File: src/rtl/uart_reg_cmd_rx.sv
// uart_reg_cmd_rx: UART receiver with a parser for "W<d>=<hhhh>" lines that issues register write strobes.
// The frame is 8N1 by default. Defining UART_RX_PARITY_EN switches it to 8E1, with an even-parity bit
// after the data bits. A bad parity bit is handled like a framing error.
module uart_reg_cmd_rx #(
    parameter int CLK_HZ = 27_000_000,
    parameter int BAUD   = 115200
) (
    input  logic        clk,
    input  logic        rst_n,
    input  logic        uart_rx,
    output logic        rx_byte_valid,
    output logic [7:0]  rx_byte,
    output logic        wr_en,
    output logic [2:0]  wr_addr,
    output logic [15:0] wr_data,
    output logic        cmd_err
);
    localparam int DIV  = CLK_HZ / BAUD;
    localparam int HALF = DIV / 2;
    localparam int CW   = $clog2(DIV);
    localparam logic [CW-1:0] DIV_M1  = CW'(DIV - 1);
    localparam logic [CW-1:0] HALF_M1 = CW'(HALF - 1);

    typedef enum logic [2:0] {
        IDLE, START, DATA, STOP
`ifdef UART_RX_PARITY_EN
        , PAR
`endif
    } rx_t;

    typedef enum logic [2:0] {P_IDLE, P_ADDR, P_EQ, P_HEX, P_EOL, P_SKIP} p_t;

    logic          sync_q, rxs;
    rx_t           rx_q, rx_d;
    logic [CW-1:0] cnt_q, cnt_d;
    logic [2:0]    bit_q, bit_d;
    logic [7:0]    sh_q, sh_d;
    logic          byte_ok, frame_err, tick;
    logic          vld_q, fe_q;
    logic [7:0]    byte_q;
`ifdef UART_RX_PARITY_EN
    logic          par_bad_q, par_bad_d;
`endif

    p_t            p_q, p_d;
    logic [2:0]    idx_q, idx_d;
    logic [15:0]   val_q, val_d;
    logic [1:0]    nib_q, nib_d;
    logic          wr_en_q, wr_en_d, err_q, err_d;
    logic [2:0]    wr_addr_q, wr_addr_d;
    logic [15:0]   wr_data_q, wr_data_d;
    logic          is_eol, is_dig, is_hex;
    logic [3:0]    nib;

    assign tick = cnt_q == DIV_M1;

    // Bit-timing FSM: confirm the start bit at half a bit, then sample each later bit at its centre
    always_comb begin
        rx_d      = rx_q;
        cnt_d     = cnt_q + 1'b1;
        bit_d     = bit_q;
        sh_d      = sh_q;
        byte_ok   = 1'b0;
        frame_err = 1'b0;
`ifdef UART_RX_PARITY_EN
        par_bad_d = par_bad_q;
`endif
        case (rx_q)
            IDLE: begin
                cnt_d = '0;
                rx_d  = rxs ? IDLE : START;
            end
            START: if (cnt_q == HALF_M1) begin
                cnt_d = '0;
                bit_d = '0;
                rx_d  = rxs ? IDLE : DATA;
            end
            DATA: if (tick) begin
                cnt_d = '0;
                sh_d  = {rxs, sh_q[7:1]};
                bit_d = bit_q + 1'b1;
`ifdef UART_RX_PARITY_EN
                rx_d  = (bit_q == 3'd7) ? PAR : DATA;
`else
                rx_d  = (bit_q == 3'd7) ? STOP : DATA;
`endif
            end
`ifdef UART_RX_PARITY_EN
            PAR: if (tick) begin
                cnt_d     = '0;
                par_bad_d = rxs ^ (^sh_q);
                rx_d      = STOP;
            end
`endif
            STOP: if (tick) begin
                cnt_d     = '0;
                rx_d      = IDLE;
`ifdef UART_RX_PARITY_EN
                byte_ok   = rxs & ~par_bad_q;
`else
                byte_ok   = rxs;
`endif
                frame_err = ~byte_ok;
            end
            default: rx_d = IDLE;
        endcase
    end

    // Synchroniser, receiver state and the registered byte/error pulses
    always_ff @(posedge clk or negedge rst_n) begin
        if (!rst_n) begin
            sync_q <= 1'b1;
            rxs    <= 1'b1;
            rx_q   <= IDLE;
            cnt_q  <= '0;
            bit_q  <= '0;
            sh_q   <= '0;
            vld_q  <= 1'b0;
            fe_q   <= 1'b0;
            byte_q <= '0;
`ifdef UART_RX_PARITY_EN
            par_bad_q <= 1'b0;
`endif
        end else begin
            sync_q <= uart_rx;
            rxs    <= sync_q;
            rx_q   <= rx_d;
            cnt_q  <= cnt_d;
            bit_q  <= bit_d;
            sh_q   <= sh_d;
            vld_q  <= byte_ok;
            fe_q   <= frame_err;
            byte_q <= byte_ok ? sh_q : byte_q;
`ifdef UART_RX_PARITY_EN
            par_bad_q <= par_bad_d;
`endif
        end
    end

    assign is_eol = (byte_q == 8'h0D) || (byte_q == 8'h0A);
    assign is_dig = (byte_q >= 8'h30) && (byte_q <= 8'h39);
    assign is_hex = is_dig || ((byte_q >= 8'h41) && (byte_q <= 8'h46)) || ((byte_q >= 8'h61) && (byte_q <= 8'h66));
    assign nib    = is_dig ? byte_q[3:0] : byte_q[3:0] + 4'd9;

    // Line parser: a framing or parity error wins over the byte; any syntax error skips to end of line
    always_comb begin
        p_d       = p_q;
        idx_d     = idx_q;
        val_d     = val_q;
        nib_d     = nib_q;
        wr_en_d   = 1'b0;
        wr_addr_d = wr_addr_q;
        wr_data_d = wr_data_q;
        err_d     = 1'b0;
        if (fe_q) begin
            p_d   = P_SKIP;
            err_d = 1'b1;
        end else if (vld_q) begin
            case (p_q)
                P_IDLE: begin
                    p_d   = (byte_q == 8'h57 || byte_q == 8'h77) ? P_ADDR : is_eol ? P_IDLE : P_SKIP;
                    err_d = p_d == P_SKIP;
                end
                P_ADDR: begin
                    p_d   = (byte_q >= 8'h30 && byte_q <= 8'h37) ? P_EQ : P_SKIP;
                    idx_d = byte_q[2:0];
                    err_d = p_d == P_SKIP;
                end
                P_EQ: begin
                    p_d   = (byte_q == 8'h3D) ? P_HEX : P_SKIP;
                    nib_d = '0;
                    err_d = p_d == P_SKIP;
                end
                P_HEX: begin
                    p_d   = !is_hex ? P_SKIP : (nib_q == 2'd3) ? P_EOL : P_HEX;
                    val_d = {val_q[11:0], nib};
                    nib_d = nib_q + 1'b1;
                    err_d = !is_hex;
                end
                P_EOL: begin
                    p_d       = is_eol ? P_IDLE : P_SKIP;
                    wr_en_d   = is_eol;
                    wr_addr_d = is_eol ? idx_q : wr_addr_q;
                    wr_data_d = is_eol ? val_q : wr_data_q;
                    err_d     = !is_eol;
                end
                default: p_d = is_eol ? P_IDLE : P_SKIP;
            endcase
        end
    end

    // Parser state and the write/error outputs
    always_ff @(posedge clk or negedge rst_n) begin
        if (!rst_n) begin
            p_q       <= P_IDLE;
            idx_q     <= '0;
            val_q     <= '0;
            nib_q     <= '0;
            wr_en_q   <= 1'b0;
            wr_addr_q <= '0;
            wr_data_q <= '0;
            err_q     <= 1'b0;
        end else begin
            p_q       <= p_d;
            idx_q     <= idx_d;
            val_q     <= val_d;
            nib_q     <= nib_d;
            wr_en_q   <= wr_en_d;
            wr_addr_q <= wr_addr_d;
            wr_data_q <= wr_data_d;
            err_q     <= err_d;
        end
    end

    assign rx_byte_valid = vld_q;
    assign rx_byte       = byte_q;
    assign wr_en         = wr_en_q;
    assign wr_addr       = wr_addr_q;
    assign wr_data       = wr_data_q;
    assign cmd_err       = err_q;
endmodule
File: config.mk
export PLATFORM = ihp-sg13g2
export DESIGN_NAME = uart_reg_cmd_rx
export DESIGN_NICKNAME = d
export VERILOG_FILES = /design/src/rtl/uart_reg_cmd_rx.sv
export SDC_FILE = /design/constraint.sdc
export NUM_CORES = 1
export LEC_CHECK = 0
export ABC_AREA = 1
export BUFFER_PORTS_ARGS = -buffer_cell sg13g2_buf_2
export CAP_MARGIN = 40
export CORE_UTILIZATION = 60
export CTS_BUF_LIST = sg13g2_buf_4
export DETAILED_ROUTE_END_ITERATION = 8
export GPL_ROUTABILITY_DRIVEN = 0
export GPL_TIMING_DRIVEN = 0
export PLACE_DENSITY = 0.83
export SLEW_MARGIN = 40
export SYNTH_ARGS = -nofsm -noshare
export SYNTH_HDL_FRONTEND = slang
export SYNTH_SLANG_ARGS = --single-unit
File: constraint.sdc
create_clock -name clk -period 1.3 [get_ports clk]
set_clock_uncertainty 0.1 [all_clocks]
set_input_delay 0.26 -clock clk [delete_from_list [all_inputs] [get_ports clk]]
set_output_delay 0.26 -clock clk [all_outputs]
set_load 0.05 [all_outputs]
File: ihp-sg13g2_excerpts/config.mk
# Excerpt of ihp-sg13g2/config.mk
# The design's config.mk overrides what is set with ?=.
export DONT_USE_CELLS += \
sg13g2_lgcp_1 \
sg13g2_sighold \
sg13g2_slgcp_1 \
sg13g2_dfrbp_2
export MIN_ROUTING_LAYER    ?= Metal2
export MAX_ROUTING_LAYER    ?= Metal5
File: ihp-sg13g2_excerpts/tech.lef
# Excerpt of ihp-sg13g2/lef/sg13g2_tech.lef
LAYER Metal1
  TYPE ROUTING ;
  DIRECTION HORIZONTAL ;
  PITCH 0.42 ;
  WIDTH 0.16 ;
END Metal1
LAYER Metal2
  TYPE ROUTING ;
  DIRECTION VERTICAL ;
  PITCH 0.48 ;
  WIDTH 0.20 ;
END Metal2
LAYER Metal3
  TYPE ROUTING ;
  DIRECTION HORIZONTAL ;
  PITCH 0.42 ;
  WIDTH 0.20 ;
END Metal3
LAYER Metal4
  TYPE ROUTING ;
  DIRECTION VERTICAL ;
  PITCH 0.48 ;
  WIDTH 0.20 ;
END Metal4
LAYER Metal5
  TYPE ROUTING ;
  DIRECTION HORIZONTAL ;
  PITCH 0.42 ;
  WIDTH 0.20 ;
END Metal5
# Excerpt of ihp-sg13g2/lef/sg13g2_stdcell.lef
SITE CoreSite
  CLASS CORE ;
  SIZE 0.48 BY 3.78 ;
END CoreSite
File: ihp-sg13g2_excerpts/setRC.tcl
# Excerpt of ihp-sg13g2/setRC.tcl
# kohm/um and pF/um, for estimates until the routed wires are extracted.
set_layer_rc -layer Metal2 -resistance 2.53519E-03 -capacitance 1.69121E-04
set_layer_rc -layer Metal3 -resistance 1.54329E-03 -capacitance 1.82832E-04
set_layer_rc -layer Metal4 -resistance 6.31424E-04 -capacitance 1.66454E-04
set_layer_rc -layer Metal5 -resistance 6.84051E-04 -capacitance 8.57431E-05
set_wire_rc -signal -resistance 2.07259E-03 -capacitance 1.73072E-04
set_wire_rc -clock -resistance 2.48603E-03 -capacitance 1.44812E-04
File: ihp-sg13g2_excerpts/cells.lib
/* An excerpt, not the whole library; the values are those that the flow read. It holds, for a
   selection of cell families, the type with the most total area after synthesis of run 1. Some
   cells of the worst setup path after layout of run 1 are included. Delay tables are given for some
   arcs of that path, cut to the rows and columns near its slews and loads. Where several tables fit
   an arc's edges, the slowest sets its delay; tables that set no delay on this path are left out.
   Further tables are examples, with their first few index points only. Other cells, attributes and
   tables are omitted. */
/* ihp-sg13g2/lib/sg13g2_stdcell_typ_1p20V_25C.lib */
library (sg13g2_stdcell_typ_1p20V_25C) {
  delay_model : table_lookup;
  capacitive_load_unit (1,pf);
  leakage_power_unit : "1pW";
  time_unit : "1ns";
  voltage_unit : "1V";
  nom_temperature : 25;
  nom_voltage : 1.2;
  operating_conditions (sg13g2_stdcell_typ_1p20V_25C) {
    process : 1;
    temperature : 25;
    voltage : 1.2;
  }
  power_lut_template (POWER_7x7ds1) {
    variable_1 : input_transition_time;
    variable_2 : total_output_net_capacitance;
  }
  lu_table_template (TIMING_DELAY_7x7ds1) {
    variable_1 : input_net_transition;
    variable_2 : total_output_net_capacitance;
  }
  power_lut_template (passive_POWER_7x1ds1) {
    variable_1 : input_transition_time;
  }
  cell (sg13g2_buf_8) {
    area : 23.5872;
    pin (X) {
      direction : "output";
      function : "A";
      timing () {
        related_pin : "A";
        timing_sense : positive_unate;
        timing_type : combinational;
        cell_fall (TIMING_DELAY_7x7ds1) {
          index_1 ("0.0186, 0.0966");
          index_2 ("0.001, 0.1872");
          values ( \
            "0.0630408, 0.128584", \
            "0.100198, 0.166951" \
          );
        }
      }
    }
    pin (A) {
      direction : "input";
      capacitance : 0.00856578;
    }
  }
  cell (sg13g2_dfrbpq_1) {
    area : 48.9888;
    cell_leakage_power : 510.516;
    pin (Q) {
      direction : "output";
      function : "IQ";
      timing () {
        related_pin : "CLK";
        timing_sense : non_unate;
        timing_type : rising_edge;
        cell_fall (TIMING_DELAY_7x7ds1) {
          index_1 ("0.0186, 0.0966");
          index_2 ("0.0234, 0.039");
          values ( \
            "0.209118, 0.243731", \
            "0.246853, 0.281603" \
          );
        }
      }
    }
    pin (CLK) {
      direction : "input";
      capacitance : 0.00276968;
      internal_power () {
        rise_power (passive_POWER_7x1ds1) {
          index_1 ("0.0186, 0.0966, 0.174");
          values ( \
            "0.0110468, 0.0106605, 0.0106869" \
          );
        }
      }
    }
    pin (D) {
      direction : "input";
      capacitance : 0.00141962;
    }
    pin (RESET_B) {
      direction : "input";
      capacitance : 0.00508666;
    }
    ff (IQ,IQN) {
      clear : "RESET_B'";
      clocked_on : "CLK";
      next_state : "D";
    }
  }
  cell (sg13g2_inv_1) {
    area : 5.4432;
    cell_leakage_power : 63.0032;
    pin (Y) {
      direction : "output";
      function : "!(A)";
    }
    pin (A) {
      direction : "input";
      capacitance : 0.00286745;
    }
  }
  cell (sg13g2_inv_4) {
    area : 10.8864;
    pin (Y) {
      direction : "output";
      function : "!(A)";
      timing () {
        related_pin : "A";
        timing_sense : negative_unate;
        timing_type : combinational;
        cell_rise (TIMING_DELAY_7x7ds1) {
          index_1 ("0.0186, 0.0966");
          index_2 ("0.001, 0.0936");
          values ( \
            "0.01671, 0.0844096", \
            "0.031066, 0.126824" \
          );
        }
      }
    }
    pin (A) {
      direction : "input";
      capacitance : 0.0112211;
    }
  }
  cell (sg13g2_mux2_1) {
    area : 18.144;
    pin (X) {
      direction : "output";
      function : "(!S*A0)+(S*A1)";
      timing () {
        related_pin : "S";
        timing_sense : negative_unate;
        timing_type : combinational;
        when : "(A0 * !A1)";
        cell_rise (TIMING_DELAY_7x7ds1) {
          index_1 ("0.0186, 0.0966");
          index_2 ("0.001, 0.0234, 0.039");
          values ( \
            "0.115562, 0.184804, 0.228487", \
            "0.148863, 0.218209, 0.261906" \
          );
        }
      }
    }
    pin (A0) {
      direction : "input";
      capacitance : 0.00278055;
    }
    pin (A1) {
      direction : "input";
      capacitance : 0.00288461;
    }
    pin (S) {
      direction : "input";
      capacitance : 0.00505031;
    }
  }
  cell (sg13g2_nand2_1) {
    area : 7.2576;
    cell_leakage_power : 81.2456;
    pin (Y) {
      direction : "output";
      function : "!(A*B)";
      internal_power () {
        related_pin : "B";
        rise_power (POWER_7x7ds1) {
          index_1 ("0.0186, 0.0966, 0.174");
          index_2 ("0.001, 0.0234");
          values ( \
            "0.00191815, 0.00206323", \
            "0.00176814, 0.00192937", \
            "0.00188254, 0.00186873" \
          );
        }
      }
    }
    pin (A) {
      direction : "input";
      capacitance : 0.00288593;
    }
    pin (B) {
      direction : "input";
      capacitance : 0.00297812;
    }
  }
  cell (sg13g2_nand2_2) {
    area : 10.8864;
    pin (Y) {
      direction : "output";
      function : "!(A*B)";
      timing () {
        related_pin : "A";
        timing_sense : negative_unate;
        timing_type : combinational;
        cell_fall (TIMING_DELAY_7x7ds1) {
          index_1 ("0.0186, 0.0966");
          index_2 ("0.001, 0.0468");
          values ( \
            "0.027759, 0.128487", \
            "0.0486642, 0.169885" \
          );
        }
      }
    }
    pin (A) {
      direction : "input";
      capacitance : 0.00559162;
    }
    pin (B) {
      direction : "input";
      capacitance : 0.00571313;
    }
  }
  cell (sg13g2_nor3_1) {
    area : 9.072;
    pin (Y) {
      direction : "output";
      function : "!(A+B+C)";
      timing () {
        related_pin : "C";
        timing_sense : negative_unate;
        timing_type : combinational;
        cell_rise (TIMING_DELAY_7x7ds1) {
          index_1 ("0.0186, 0.0966");
          index_2 ("0.001, 0.0234, 0.039");
          values ( \
            "0.05497, 0.255903, 0.392517", \
            "0.079928, 0.28532, 0.42247" \
          );
        }
      }
    }
    pin (A) {
      direction : "input";
      capacitance : 0.00301098;
    }
    pin (B) {
      direction : "input";
      capacitance : 0.00302226;
    }
    pin (C) {
      direction : "input";
      capacitance : 0.00289876;
    }
  }
  cell (sg13g2_o21ai_1) {
    area : 9.072;
    cell_leakage_power : 126.64;
    pin (Y) {
      direction : "output";
      function : "!((A1+A2)*B1)";
    }
    pin (A1) {
      direction : "input";
      capacitance : 0.00337155;
    }
    pin (A2) {
      direction : "input";
      capacitance : 0.0033406;
    }
    pin (B1) {
      direction : "input";
      capacitance : 0.00320963;
    }
  }
}
== Cells and area after synthesis of run 1, for the excerpt's cell types ==
Cells by type
  dfrbpq_1: count 78, area of all instances 3821.1 µm²
  nand2_1: count 79, area of all instances 573.4 µm²
  o21ai_1: count 52, area of all instances 471.7 µm²
  inv_1: count 52, area of all instances 283.0 µm²
  nor3_1: count 16, area of all instances 145.2 µm²
  mux2_1: count 5, area of all instances 90.7 µm²
  nand2_2: count 7, area of all instances 76.2 µm²
  buf_8: count 1, area of all instances 23.6 µm²
  inv_4: count 1, area of all instances 10.9 µm²
  other types (20): count 100, area of all instances 979.7 µm²
  all cells: count 391, area of all instances 6475.6 µm²

== Cell delays on the worst setup path of the routed design of run 1 ==
With extracted wires. A load is pins plus wire; the timer also models wire resistance, so a delay can differ from the table's value at that load.
Start of the path
  path kind: reg-to-reg
  clock arrival at the launching flip-flop: 0.2831 ns
Arcs
  dfrbpq_1: arc CLK->Q, edges rise->fall, wire delay to the input 0.0000 ns, slew at the input 0.0462 ns, fanout 5, load capacitance 0.0287 pF, arc delay 0.2340 ns
  inv_2: arc A->Y, edges fall->rise, wire delay to the input 0.0001 ns, slew at the input 0.0935 ns, fanout 2, load capacitance 0.0139 pF, arc delay 0.0588 ns
  nand2_2: arc A->Y, edges rise->fall, wire delay to the input 0.0002 ns, slew at the input 0.0469 ns, fanout 2, load capacitance 0.0072 pF, arc delay 0.0501 ns
  nor3_1: arc C->Y, edges fall->rise, wire delay to the input 0.0000 ns, slew at the input 0.0378 ns, fanout 1, load capacitance 0.0072 pF, arc delay 0.1173 ns
  nand2_2: arc B->Y, edges rise->fall, wire delay to the input 0.0001 ns, slew at the input 0.1284 ns, fanout 2, load capacitance 0.0156 pF, arc delay 0.1010 ns
  inv_4: arc A->Y, edges fall->rise, wire delay to the input 0.0003 ns, slew at the input 0.0666 ns, fanout 3, load capacitance 0.0139 pF, arc delay 0.0374 ns
  nand2_2: arc A->Y, edges rise->fall, wire delay to the input 0.0001 ns, slew at the input 0.0294 ns, fanout 1, load capacitance 0.0123 pF, arc delay 0.0560 ns
  buf_8: arc A->X, edges fall->fall, wire delay to the input 0.0002 ns, slew at the input 0.0483 ns, fanout 7, load capacitance 0.0847 pF, arc delay 0.1057 ns
  buf_16: arc A->X, edges fall->fall, wire delay to the input 0.0019 ns, slew at the input 0.0472 ns, fanout 2, load capacitance 0.0232 pF, arc delay 0.0806 ns
  buf_16: arc A->X, edges fall->fall, wire delay to the input 0.0004 ns, slew at the input 0.0212 ns, fanout 8, load capacitance 0.0499 pF, arc delay 0.0728 ns
  mux2_1: arc S->X, edges fall->rise, wire delay to the input 0.0014 ns, slew at the input 0.0249 ns, fanout 1, load capacitance 0.0041 pF, arc delay 0.1278 ns
End of the path
  data arrival time: 1.3291 ns
  required time: 1.3660 ns
  slack: 0.0369 ns

==> key figures, run 1 <==
Finish
  – Post-layout util: 74.07%
  – Layout cell share with drive strength beyond 1: 22.82%
  – Layout Cells excl Fill: 504
  – Most frequent cells in the layout: nand2_1, dfrbpq_1, inv_1, o21ai_1, buf_1
  – Most common cell after layout, fill and taps aside: nand2_1
  – Final-stage net count: 507
  – Antenna diodes: 0
  – Synth-to-layout area growth: 20.48%

Clock tree
  – Max clock buf depth: 2
  – CTS tree: done
  – Worst-path clk slew: 50 ps
  – Root buf cell: buf_4
  – Htree depth: 4
  – Clock sinks: 78
  – Skew-Pair Late Insertion Delay: 280 ps
  – Clock buffer count from CTS: 17

Routing
  – Final ANT Viol Nets: 0
  – Total number of vias: 3020
  – Total Wirelength: 11490 um
  – Routed WL per cell: 22.79 um
  – DR DRC count: 0
  – Detailed Route Iter0 Violations: 205
  – Drt first pass iters: 4
  – Via density: 5.992

STA
  – Final setup vio count: 0
  – Final Hold Violating Endpoints: 0
  – Max Clk Rate: 791.7 MHz
  – Worst slew margin: 90.61%
  – Max-fanout violation count: 1
  – Worst-Margin Slew: 235.4 ps
  – Final min period: 1263 ps
  – Period utilisation layout: 97.16%
  – RSZ-0062 raised after global routing: true
  – Slew Viols, Final: 0

Synthesis
  – Syn Nets: 394
  – Synth top area share: 59.01%
  – Mapped Area: 6476 sq um
  – Synth top area cells: dfrbpq_1, nand2_1, o21ai_1, inv_1, nor2_1
  – Syn Inst Count: 391
  – Yosys reg bits: 78
  – YS warnings: 1
  – Main synth FF type: dfrbpq_1
  – Distinct cells, synth: 29
  – Yosys top cell by area: dfrbpq_1
  – Syn avg cell area: 16.56 sq um
  – Seq/Total Area, Yosys: 59.01%

Global route
  – GR Overflow Total: 0
  – Antenna violations before repair: 0
  – Gr usage total: 7.930%
  – Largest net degree at the start of global routing: 17
  – First-pass GRT wire length: 17340 um
  – Vias in the first global route: 2859

Critical path
  – Critical Path End Type: flop
  – R2R Setup Slk: 40 ps
  – Worst r2r path cells: 10
  – Crit path capture: wr_data[3]
  – Crit. Startpoint: rx_byte[6]
  – RR Startpoint: rx_byte[6]
  – Worst EP required: 1370 ps
  – Worst path most repeated cell: nand2_2
  – Critical path class: flop to flop
  – RR Endpoint: wr_data[3]
  – Largest stage delay on the critical path: 230 ps
  – CP max FO: 8
  – Worst Setup Start Kind: flop
  – WP data arrival: 1330 ps
  – CP Cell Sequence: inv_2 > nand2_2 > nor3_1 > nand2_2 > inv_4 > nand2_2 > buf_8 > buf_16 > buf_16 > mux2_1
  – Slowest-stage cell, CP: dfrbpq_1

Power
  – Worst VDD drop: 6.849 mV
  – Power per cell area: 577.4 nW/um^2
  – Leak: 223.4 nW

Floorplan
  – I/O pins: 33
  – CORE AREA: 10530 sq um
  – Row count: 27
  – N_taps: 0
  – Die Footprint: 19290 sq um
  – Die W: 138.9 um
  – Initial Utilization: 61.48%
  – Height of the die: 138.9 um

Run status
  – Violated checks: fanout limit
  – Outcome: finished, violations left

Placed design
  – PortBufs: 32
  – Placed insts: 448
  – Hpwl dp: 8043 um

Flow run
  – Max Cap Viol: 0

Worst hold path
  – Tightest Hold Check Type: flop to flop
-- metal layers --
layer	GRT usage [%]	up-vias	wire length (um)
Metal1	-	1539	-
Metal4	0.2904	4	889
Metal3	11.37	117	4457
Metal2	21.37	1360	6103
Metal5	0	-	37
-- worst min-delay path by stage --
stage,slack [ps],start,cells past startpoint,to
2_1_floorplan,80,sync_q,0,rxs
3_3_place_gp,90,sync_q,0,rxs
3_5_place_dp,90,sync_q,0,rxs
4_1_cts,100,sync_q,0,rxs
5_1_grt,110,sync_q,0,rxs
6_report,100,sync_q,0,rxs
-- through the flow --
stage | TNS, ps | instance area (sq um) | power, mW | setup slack [ps] | hold slack [ps]
after floorplan | 0 | 6476 | 3.470 | 1.683 | 83.58
after global placement | -17560 | 6766 | 3.525 | -246.7 | 85.19
after detailed placement | -3255 | 6947 | 3.543 | -231.7 | 88.80
after CTS | 0 | 7308 | 4.521 | 2.296 | 102.5
after global routing | -294.2 | 7802 | 4.648 | -41.66 | 112.8
final | 0 | 7802 | 4.505 | 36.90 | 99.82
-- flip-flops by register name, summed over array words and instances, names as in the netlist, 2 cells and up --
register,flops
val_q,16
wr_data,16
cnt_q,8
rx_byte,8
sh_q,8
bit_q,3
idx_q,3
p_q,3
wr_addr,3
nib_q,2
rx_q,2
-- synth_stat cells (2+ instances only) --
| master | count |
|---|---|
| nand2_1 | 79 |
| dfrbpq_1 | 78 |
| inv_1 | 52 |
| o21ai_1 | 52 |
| nor2_1 | 31 |
| a21oi_1 | 16 |
| nor3_1 | 16 |
| nand3_1 | 13 |
| nand2_2 | 7 |
| nor2_2 | 6 |
| buf_2 | 5 |
| mux2_1 | 5 |
| nand2b_1 | 5 |
| buf_4 | 3 |
| nor2b_1 | 3 |
| xnor2_1 | 3 |
| and2_1 | 2 |
| inv_2 | 2 |
| nand4_1 | 2 |
| nor3_2 | 2 |
-- worst max-delay path: cells and delay by family, from the launching register on --
kind | cells | cell delay [ps]
buffers and inverters | 5 | 360
and+or+nand+nor | 4 | 330
muxes | 1 | 130
DFF | 1 | 230
-- report_power, final --
group	internal [mW]	switching (mW)	total, mW
Sequential	3.31	0.0334	3.35
Clock	0.480	0.508	0.988
Combinational	0.0492	0.119	0.169
-- kinds of logic (layout without fill, tap and decap cells) --
kind of cell              count (synthesis)  after routing  synth area share (%)
muxes                                     5              5                 1.401
DFF                                      78             78                 59.01
buffers and inverters                    66            179                 7.481
and+or+nand+nor                         169            169                 21.52
xor gates and xnor gates                  4              4                0.8966
AOI/OAI and AO/OA                        69             69                 9.694
-- final cells by class --
type	instances	area, sq um
plain buffers	10	219.5
clock buffers	17	246.8
clock inverters	2	10.89
fillers	440	2731
inverters	56	330.2
multi-input cells	247	2205
flip-flops and latches	78	3847
repair buffers	94	943.5
-- timing repair --
action	4_1_cts	5_1_grt
endpoints found under the hold margin	1	0
setup endpoints to repair	32	45
pin swaps	3	14
hold buffers	1	0
setup buffers	2	34
resized for setup	22	36
Power figures use the tool's default switching activity.
==> run 2: changes to the inputs <==
==> constraint.sdc (replaced) <==
create_clock -name clk -period 1.3 [get_ports clk]
set_clock_uncertainty 0.1 [all_clocks]
set_input_delay 0.26 -clock clk [delete_from_list [all_inputs] [get_ports clk]]
set_output_delay 0.26 -clock clk [all_outputs]
set_load 0.1 [all_outputs]
==> key figures, run 2 (synthesized netlist as in run 1, its figures left out) <==
Run status
  – Outcome: finished, violations left
  – Violated checks: fanout limit

Clock tree
  – Root buf cell: buf_4
  – Max clock buf depth: 2 (unchanged)
  – Worst-path clk slew: 50 ps (about the same)
  – Clock sinks: 78 (unchanged)
  – Htree depth: 4 (unchanged)
  – CTS tree: done
  – Skew-Pair Late Insertion Delay: 290 ps (about the same)
  – Clock buffer count from CTS: 17 (unchanged)

STA
  – Period utilisation layout: 98.40% (+1.2 points)
  – Slew Viols, Final: 0 (unchanged)
  – Final Hold Violating Endpoints: 0 (unchanged)
  – Setup ws final: 20.74 ps (-16.15 ps)
  – Worst-Margin Slew: 252.5 ps (+17.09 ps)
  – WHS: 103.4 ps (+3.626 ps)
  – TNS Setup: 0 ps (unchanged)
  – RSZ-0062 raised after global routing: true
  – Max-fanout violation count: 1 (unchanged)
  – Max Clk Rate: 781.7 MHz (-1.3%)
  – Final setup vio count: 0 (unchanged)
  – Worst slew margin: 89.93% (-0.68 points)
  – Final min period: 1279 ps (+16.15 ps)

Floorplan
  – N_taps: 0 (unchanged)
  – CORE AREA: 10530 sq um (unchanged)
  – I/O pins: 33 (unchanged)
  – Row count: 27 (unchanged)
  – Die Footprint: 19290 sq um (unchanged)
  – Initial Utilization: 61.48% (unchanged)
  – Die W: 138.9 um (unchanged)
  – Height of the die: 138.9 um (unchanged)

Global route
  – Vias in the first global route: 2848 (-0.38%)
  – Gr usage total: 8.165% (+0.23 points)
  – GR Metal3 Demand/Resource: 11.32% (-0.055 points)
  – Metal2 Usage GRT: 22.60% (+1.2 points)
  – Largest net degree at the start of global routing: 17 (unchanged)
  – Metal4 Track Usage GR: 0.2178% (-0.073 points)
  – Antenna violations before repair: 0 (unchanged)
  – First-pass GRT wire length: 17650 um (+1.8%)
  – GR Overflow Total: 0 (unchanged)
  – GRT Max-Usage Layer: Metal2

Routing
  – Routed WL per cell: 21.90 um (-3.9%)
  – Drt first pass iters: 4 (unchanged)
  – Detailed Route Iter0 Violations: 175 (-15%)
  – Total number of vias: 2957 (-2.1%)
  – Final ANT Viol Nets: 0 (unchanged)
  – DR DRC count: 0 (unchanged)
  – Via density: 5.844 (-2.5%)
  – Total Wirelength: 11080 um (-3.5%)

Power
  – Total power: 4.589 mW (+1.9%)
  – Power per cell area: 587.8 nW/um^2 (+1.8%)
  – Worst VDD drop: 6.518 mV (-4.8%)
  – Leak: 221.1 nW (-0.99%)

Critical path
  – R2R Setup Slk: 20 ps (-20 ps)
  – Critical path class: flop to flop
  – Worst Setup Start Kind: flop
  – Critical Path End Type: flop
  – WP data arrival: 1360 ps (+30 ps)
  – CP max FO: 8 (unchanged)
  – Worst EP required: 1380 ps (about the same)

Finish
  – Synth-to-layout area growth: 20.57% (about the same)
  – Post-layout util: 74.13% (about the same)
  – # fillers: 457 (+3.9%)
  – Antenna diodes: 0 (unchanged)
  – Final-stage net count: 496 (-2.2%)
  – Area of the multi-input gates: 2194 sq um (-0.49%)
  – Most frequent cells in the layout: nand2_1, inv_1, dfrbpq_1
  – Layout cell share with drive strength beyond 1: 23.52% (+0.70 points)
  – Sequential cell area: 3854 sq um (+0.19%)
  – Most common cell after layout, fill and taps aside: nand2_1

Placed design
  – Worst slack at placement: -246.5 ps (-14.82 ps)
  – PortBufs: 32 (unchanged)
  – Hpwl dp: 7894 um (-1.9%)

Flow run
  – Max Cap Viol: 0 (unchanged)

Worst hold path
  – Tightest Hold Check Type: flop to flop
run 2: cell count changes in the layout (fill, tap and decap cells not counted), sizes merged:
cell	previous run	this run
inv	58	71
buf	120	109
run 2: power breakdown:
part | internal (mW) | switching [mW]
clock network | 0.511 | 0.568
registers | 3.31 | 0.0286
logic | 0.0492 | 0.119
total | 3.87 | 0.716
run 2: layout make-up:
| type | instances | area share [%] |
|---|---|---|
| Buffer | 10 | 2.370 |
| Clock buffer | 17 | 3.161 |
| Clock inverter | 15 | 1.046 |
| Inverter | 56 | 4.206 |
| Multi-Input combinational cell | 247 | 28.10 |
| Sequential cell | 78 | 49.36 |
| Timing Repair Buffer | 83 | 11.76 |
run 2: through the flow:
stage,instances,area [sq um]
after floorplan,391,6492
after global placement,423,6782
after detailed placement,448,6964
after CTS,485,7403
after global routing,506,7807
final,506,7807
run 2: final timing paths:
check	start	endpoint	depth (start not counted)
max	rx_byte[0]	wr_data[3]	11
min	sync_q	rxs	0
max reg2reg	rx_byte[0]	wr_data[3]	11
min reg2reg	sync_q	rxs	0
max in group asynchronous	rst_n	rx_byte[6]	4
min in group asynchronous	rst_n	sync_q	2
run 2: worst max-delay path, cell delays in order, from the launching register on:
cell	delay (ps)
dfrbpq_2	200
buf_8	80
nor2_2	80
nand3_1	90
nand2b_1	70
nand2_2	70
inv_4	40
nand2_2	60
buf_8	100
buf_16	80
buf_16	70
mux2_1	120
run 2: timing repair:
item,in CTS,in global routing
setup buffers,4,21
pin swaps,2,14
endpoints found under the setup margin,37,51
endpoints found under the hold margin,1,0
resized for setup,18,39
hold buffers,1,0
run 2: per-layer routing:
layer   vias to the layer above  wire (um)
Metal5                        -          0
Metal4                        0        357
Metal3                       81       4476
Metal2                     1342       6248
Metal1                     1534          -
==> run 3: changes to the inputs <==
--- a/config.mk
+++ b/config.mk
@@ -10,9 +10,12 @@
 export CAP_MARGIN = 40
 export CORE_UTILIZATION = 60
 export CTS_BUF_LIST = sg13g2_buf_4
+export CTS_CLUSTER_SIZE = 7
 export DETAILED_ROUTE_END_ITERATION = 8
 export GPL_ROUTABILITY_DRIVEN = 0
 export GPL_TIMING_DRIVEN = 0
+export HOLD_SLACK_MARGIN = 0.15
+export MAX_ROUTING_LAYER = Metal4
 export PLACE_DENSITY = 0.83
 export SLEW_MARGIN = 40
 export SYNTH_ARGS = -nofsm -noshare
==> key figures, run 3 (synthesized netlist as in run 1, its figures left out) <==
Routing
  – Total Wirelength: 11050 um (-0.29%)
  – Detailed Route Iter0 Violations: 222 (+27%)
  – Routed WL per cell: 21.75 um (-0.68%)
  – Drt first pass iters: 4 (unchanged)
  – Wire length on Metal3: 4525 um (+1.1%)
  – Routed Metal4 length: 430 um (+20%)
  – DR DRC count: 0 (unchanged)
  – DRT Metal2 WL: 6093 um (-2.5%)
  – Via density: 5.821 (-0.39%)
  – Total number of vias: 2957 (unchanged)
  – Final ANT Viol Nets: 0 (unchanged)

Critical path
  – WP data arrival: 1340 ps (-20 ps)
  – Largest stage delay on the critical path: 200 ps (about the same)
  – Slowest-stage cell, CP: dfrbpq_2
  – Critical path class: flop to flop
  – Crit path max-delay family: simple AND/OR/NAND/NOR gates
  – CP Buf/Inv Count: 5 (unchanged)
  – CP Cell Sequence: buf_8 > nor2_2 > nand3_1 > nand2b_1 > nand2_2 > inv_4 > nand2_2 > buf_8 > buf_16 > buf_16 > mux2_1
  – Worst EP required: 1380 ps (about the same)
  – Worst Setup Start Kind: flop
  – Critical Path End Type: flop
  – CP max FO: 8 (unchanged)

Floorplan
  – Die W: 138.9 um (unchanged)
  – Initial Utilization: 61.48% (unchanged)
  – Height of the die: 138.9 um (unchanged)
  – N_taps: 0 (unchanged)
  – Die Footprint: 19290 sq um (unchanged)
  – CORE AREA: 10530 sq um (unchanged)
  – I/O pins: 33 (unchanged)
  – Row count: 27 (unchanged)

Run status
  – Violated checks: fanout limit
  – Outcome: finished, violations left

Power
  – Sw frac: 15.52% (-0.093 points)
  – Worst VDD drop: 6.603 mV (+1.3%)
  – Total power: 4.586 mW (about the same)
  – Clk pwr share: 23.4% (about the same)
  – Switching power total: 711.7 uW (-0.66%)
  – Leak: 220.0 nW (-0.50%)
  – Power per cell area: 586.3 nW/um^2 (-0.25%)
  – Pint: 3.874 mW (about the same)
  – Combinational power share: 3.7% (about the same)
  – Sequential Power Share: 72.9% (about the same)

Clock tree
  – Skew-Pair Late Insertion Delay: 290 ps (about the same)
  – Max clock buf depth: 2 (unchanged)
  – Worst-path clk slew: 50 ps (about the same)
  – Clock buffer count from CTS: 17 (unchanged)
  – Root buf cell: buf_4
  – Htree depth: 4 (unchanged)
  – CTS tree: done
  – Clock sinks: 78 (unchanged)

Worst hold path
  – Tightest Hold Check Type: flop to flop

Flow run
  – Max Cap Viol: 0 (unchanged)

Global route
  – First-pass GRT wire length: 17730 um (+0.45%)
  – Largest net degree at the start of global routing: 17 (unchanged)
  – GR Overflow Total: 0 (unchanged)
  – Gr usage total: 11.37% (+3.2 points)
  – Vias in the first global route: 2870 (+0.77%)
  – Antenna violations before repair: 0 (unchanged)

STA
  – Max Clk Rate: 790.2 MHz (+1.1%)
  – Setup ws final: 34.42 ps (+13.68 ps)
  – Worst-Margin Slew: 244.1 ps (-8.385 ps)
  – RSZ-0062 raised after global routing: true
  – Max-fanout violation count: 1 (unchanged)
  – Period utilisation layout: 97.35% (-1.1 points)
  – Final Hold Violating Endpoints: 0 (unchanged)
  – Final min period: 1266 ps (-13.68 ps)
  – Final setup vio count: 0 (unchanged)
  – Slew Viols, Final: 0 (unchanged)
  – Worst slew margin: 90.27% (+0.33 points)

Placed design
  – Worst slack at placement: -246.5 ps (unchanged)
  – PortBufs: 32 (unchanged)
  – Hpwl dp: 7894 um (unchanged)

Finish
  – Most frequent cells in the layout: nand2_1, inv_1, dfrbpq_1
  – Final-stage net count: 498 (+0.40%)
  – Synth-to-layout area growth: 20.79%
  – Layout cell share with drive strength beyond 1: 23.43% (-0.093 points)
  – Antenna diodes: 0 (unchanged)
  – Most common cell after layout, fill and taps aside: nand2_1
  – # fillers: 459 (+0.44%)
-- run 3: cell count changes in the layout (fill, tap and decap cells not counted), sizes merged --
cell         change
buf              +1
dlygate4sd3      +1
-- run 3: cell type report --
class / instances / area (sq um) / share of cell area, %
buffer: 10 / 185.1 / 2.366
clock buffer: 17 / 246.8 / 3.155
clock inverter: 15 / 81.65 / 1.044
inverter: 56 / 328.4 / 4.199
multi-input combinational: 247 / 2201 / 28.14
sequential: 78 / 3854 / 49.27
timing repair buffer: 85 / 925.3 / 11.83
-- run 3: per-layer routing --
metal | part of all wire [%] | track usage [%] | vias to the layer above
Metal1 | - | - | 1537
Metal2 | 55 | 22.22 | 1342
Metal3 | 41 | 11.61 | 78
Metal4 | 3.9 | 0.2178 | 0
Metal5 | 0 | - | -
-- run 3: per-stage QoR --
stage,utilization [%],setup TNS [ps],instances,hold WS (ps),area [sq um]
2_1_floorplan,-,0,391,83.58,6492
5_1_grt,74.26,-745.7,508,174.2,7822
3_3_place_gp,64.39,-17620,423,84.87,6782
6_report,74.26,0,508,164.7,7822
3_5_place_dp,66.12,-4113,448,90.93,6964
4_1_cts,70.44,0,486,176.2,7419
-- run 3: worst register-to-register path: stages, from the launching register on --
cell and delay, ps:
dfrbpq_2 200, buf_8 80, nor2_2 80, nand3_1 90
nand2b_1 70, nand2_2 70, inv_4 40, nand2_2 60
buf_8 90, buf_16 80, buf_16 70, mux2_1 120
-- run 3: what timing repair did --
action / in CTS / in global routing
endpoints found under the setup margin: 37 / 51
resized for setup: 18 / 38
hold buffers: 2 / 0
endpoints found under the hold margin: 2 / 0
pin swaps: 2 / 13
setup buffers: 4 / 22
-- run 3: path summary, 6_finish.rpt --
kind	slack, ps	start	endpoint	cells past startpoint
max	30	rx_byte[0]	wr_data[3]	11
min	160	cnt_q[0]	cnt_q[0]	1
max reg2reg	30	rx_byte[0]	wr_data[3]	11
min reg2reg	160	cnt_q[0]	cnt_q[0]	1
max in group asynchronous	340	rst_n	sh_q[1]	4
min in group asynchronous	220	rst_n	sync_q	2
-- run 3: power groups by stage --
stage,Clock (mW),Sequential [mW],Combinational (mW)
floorplan,0,3.37,0.0963
global placement,0,3.38,0.144
detailed placement,0,3.38,0.166
CTS,1.10,3.33,0.170
global route,1.21,3.34,0.202
finish,1.07,3.34,0.171
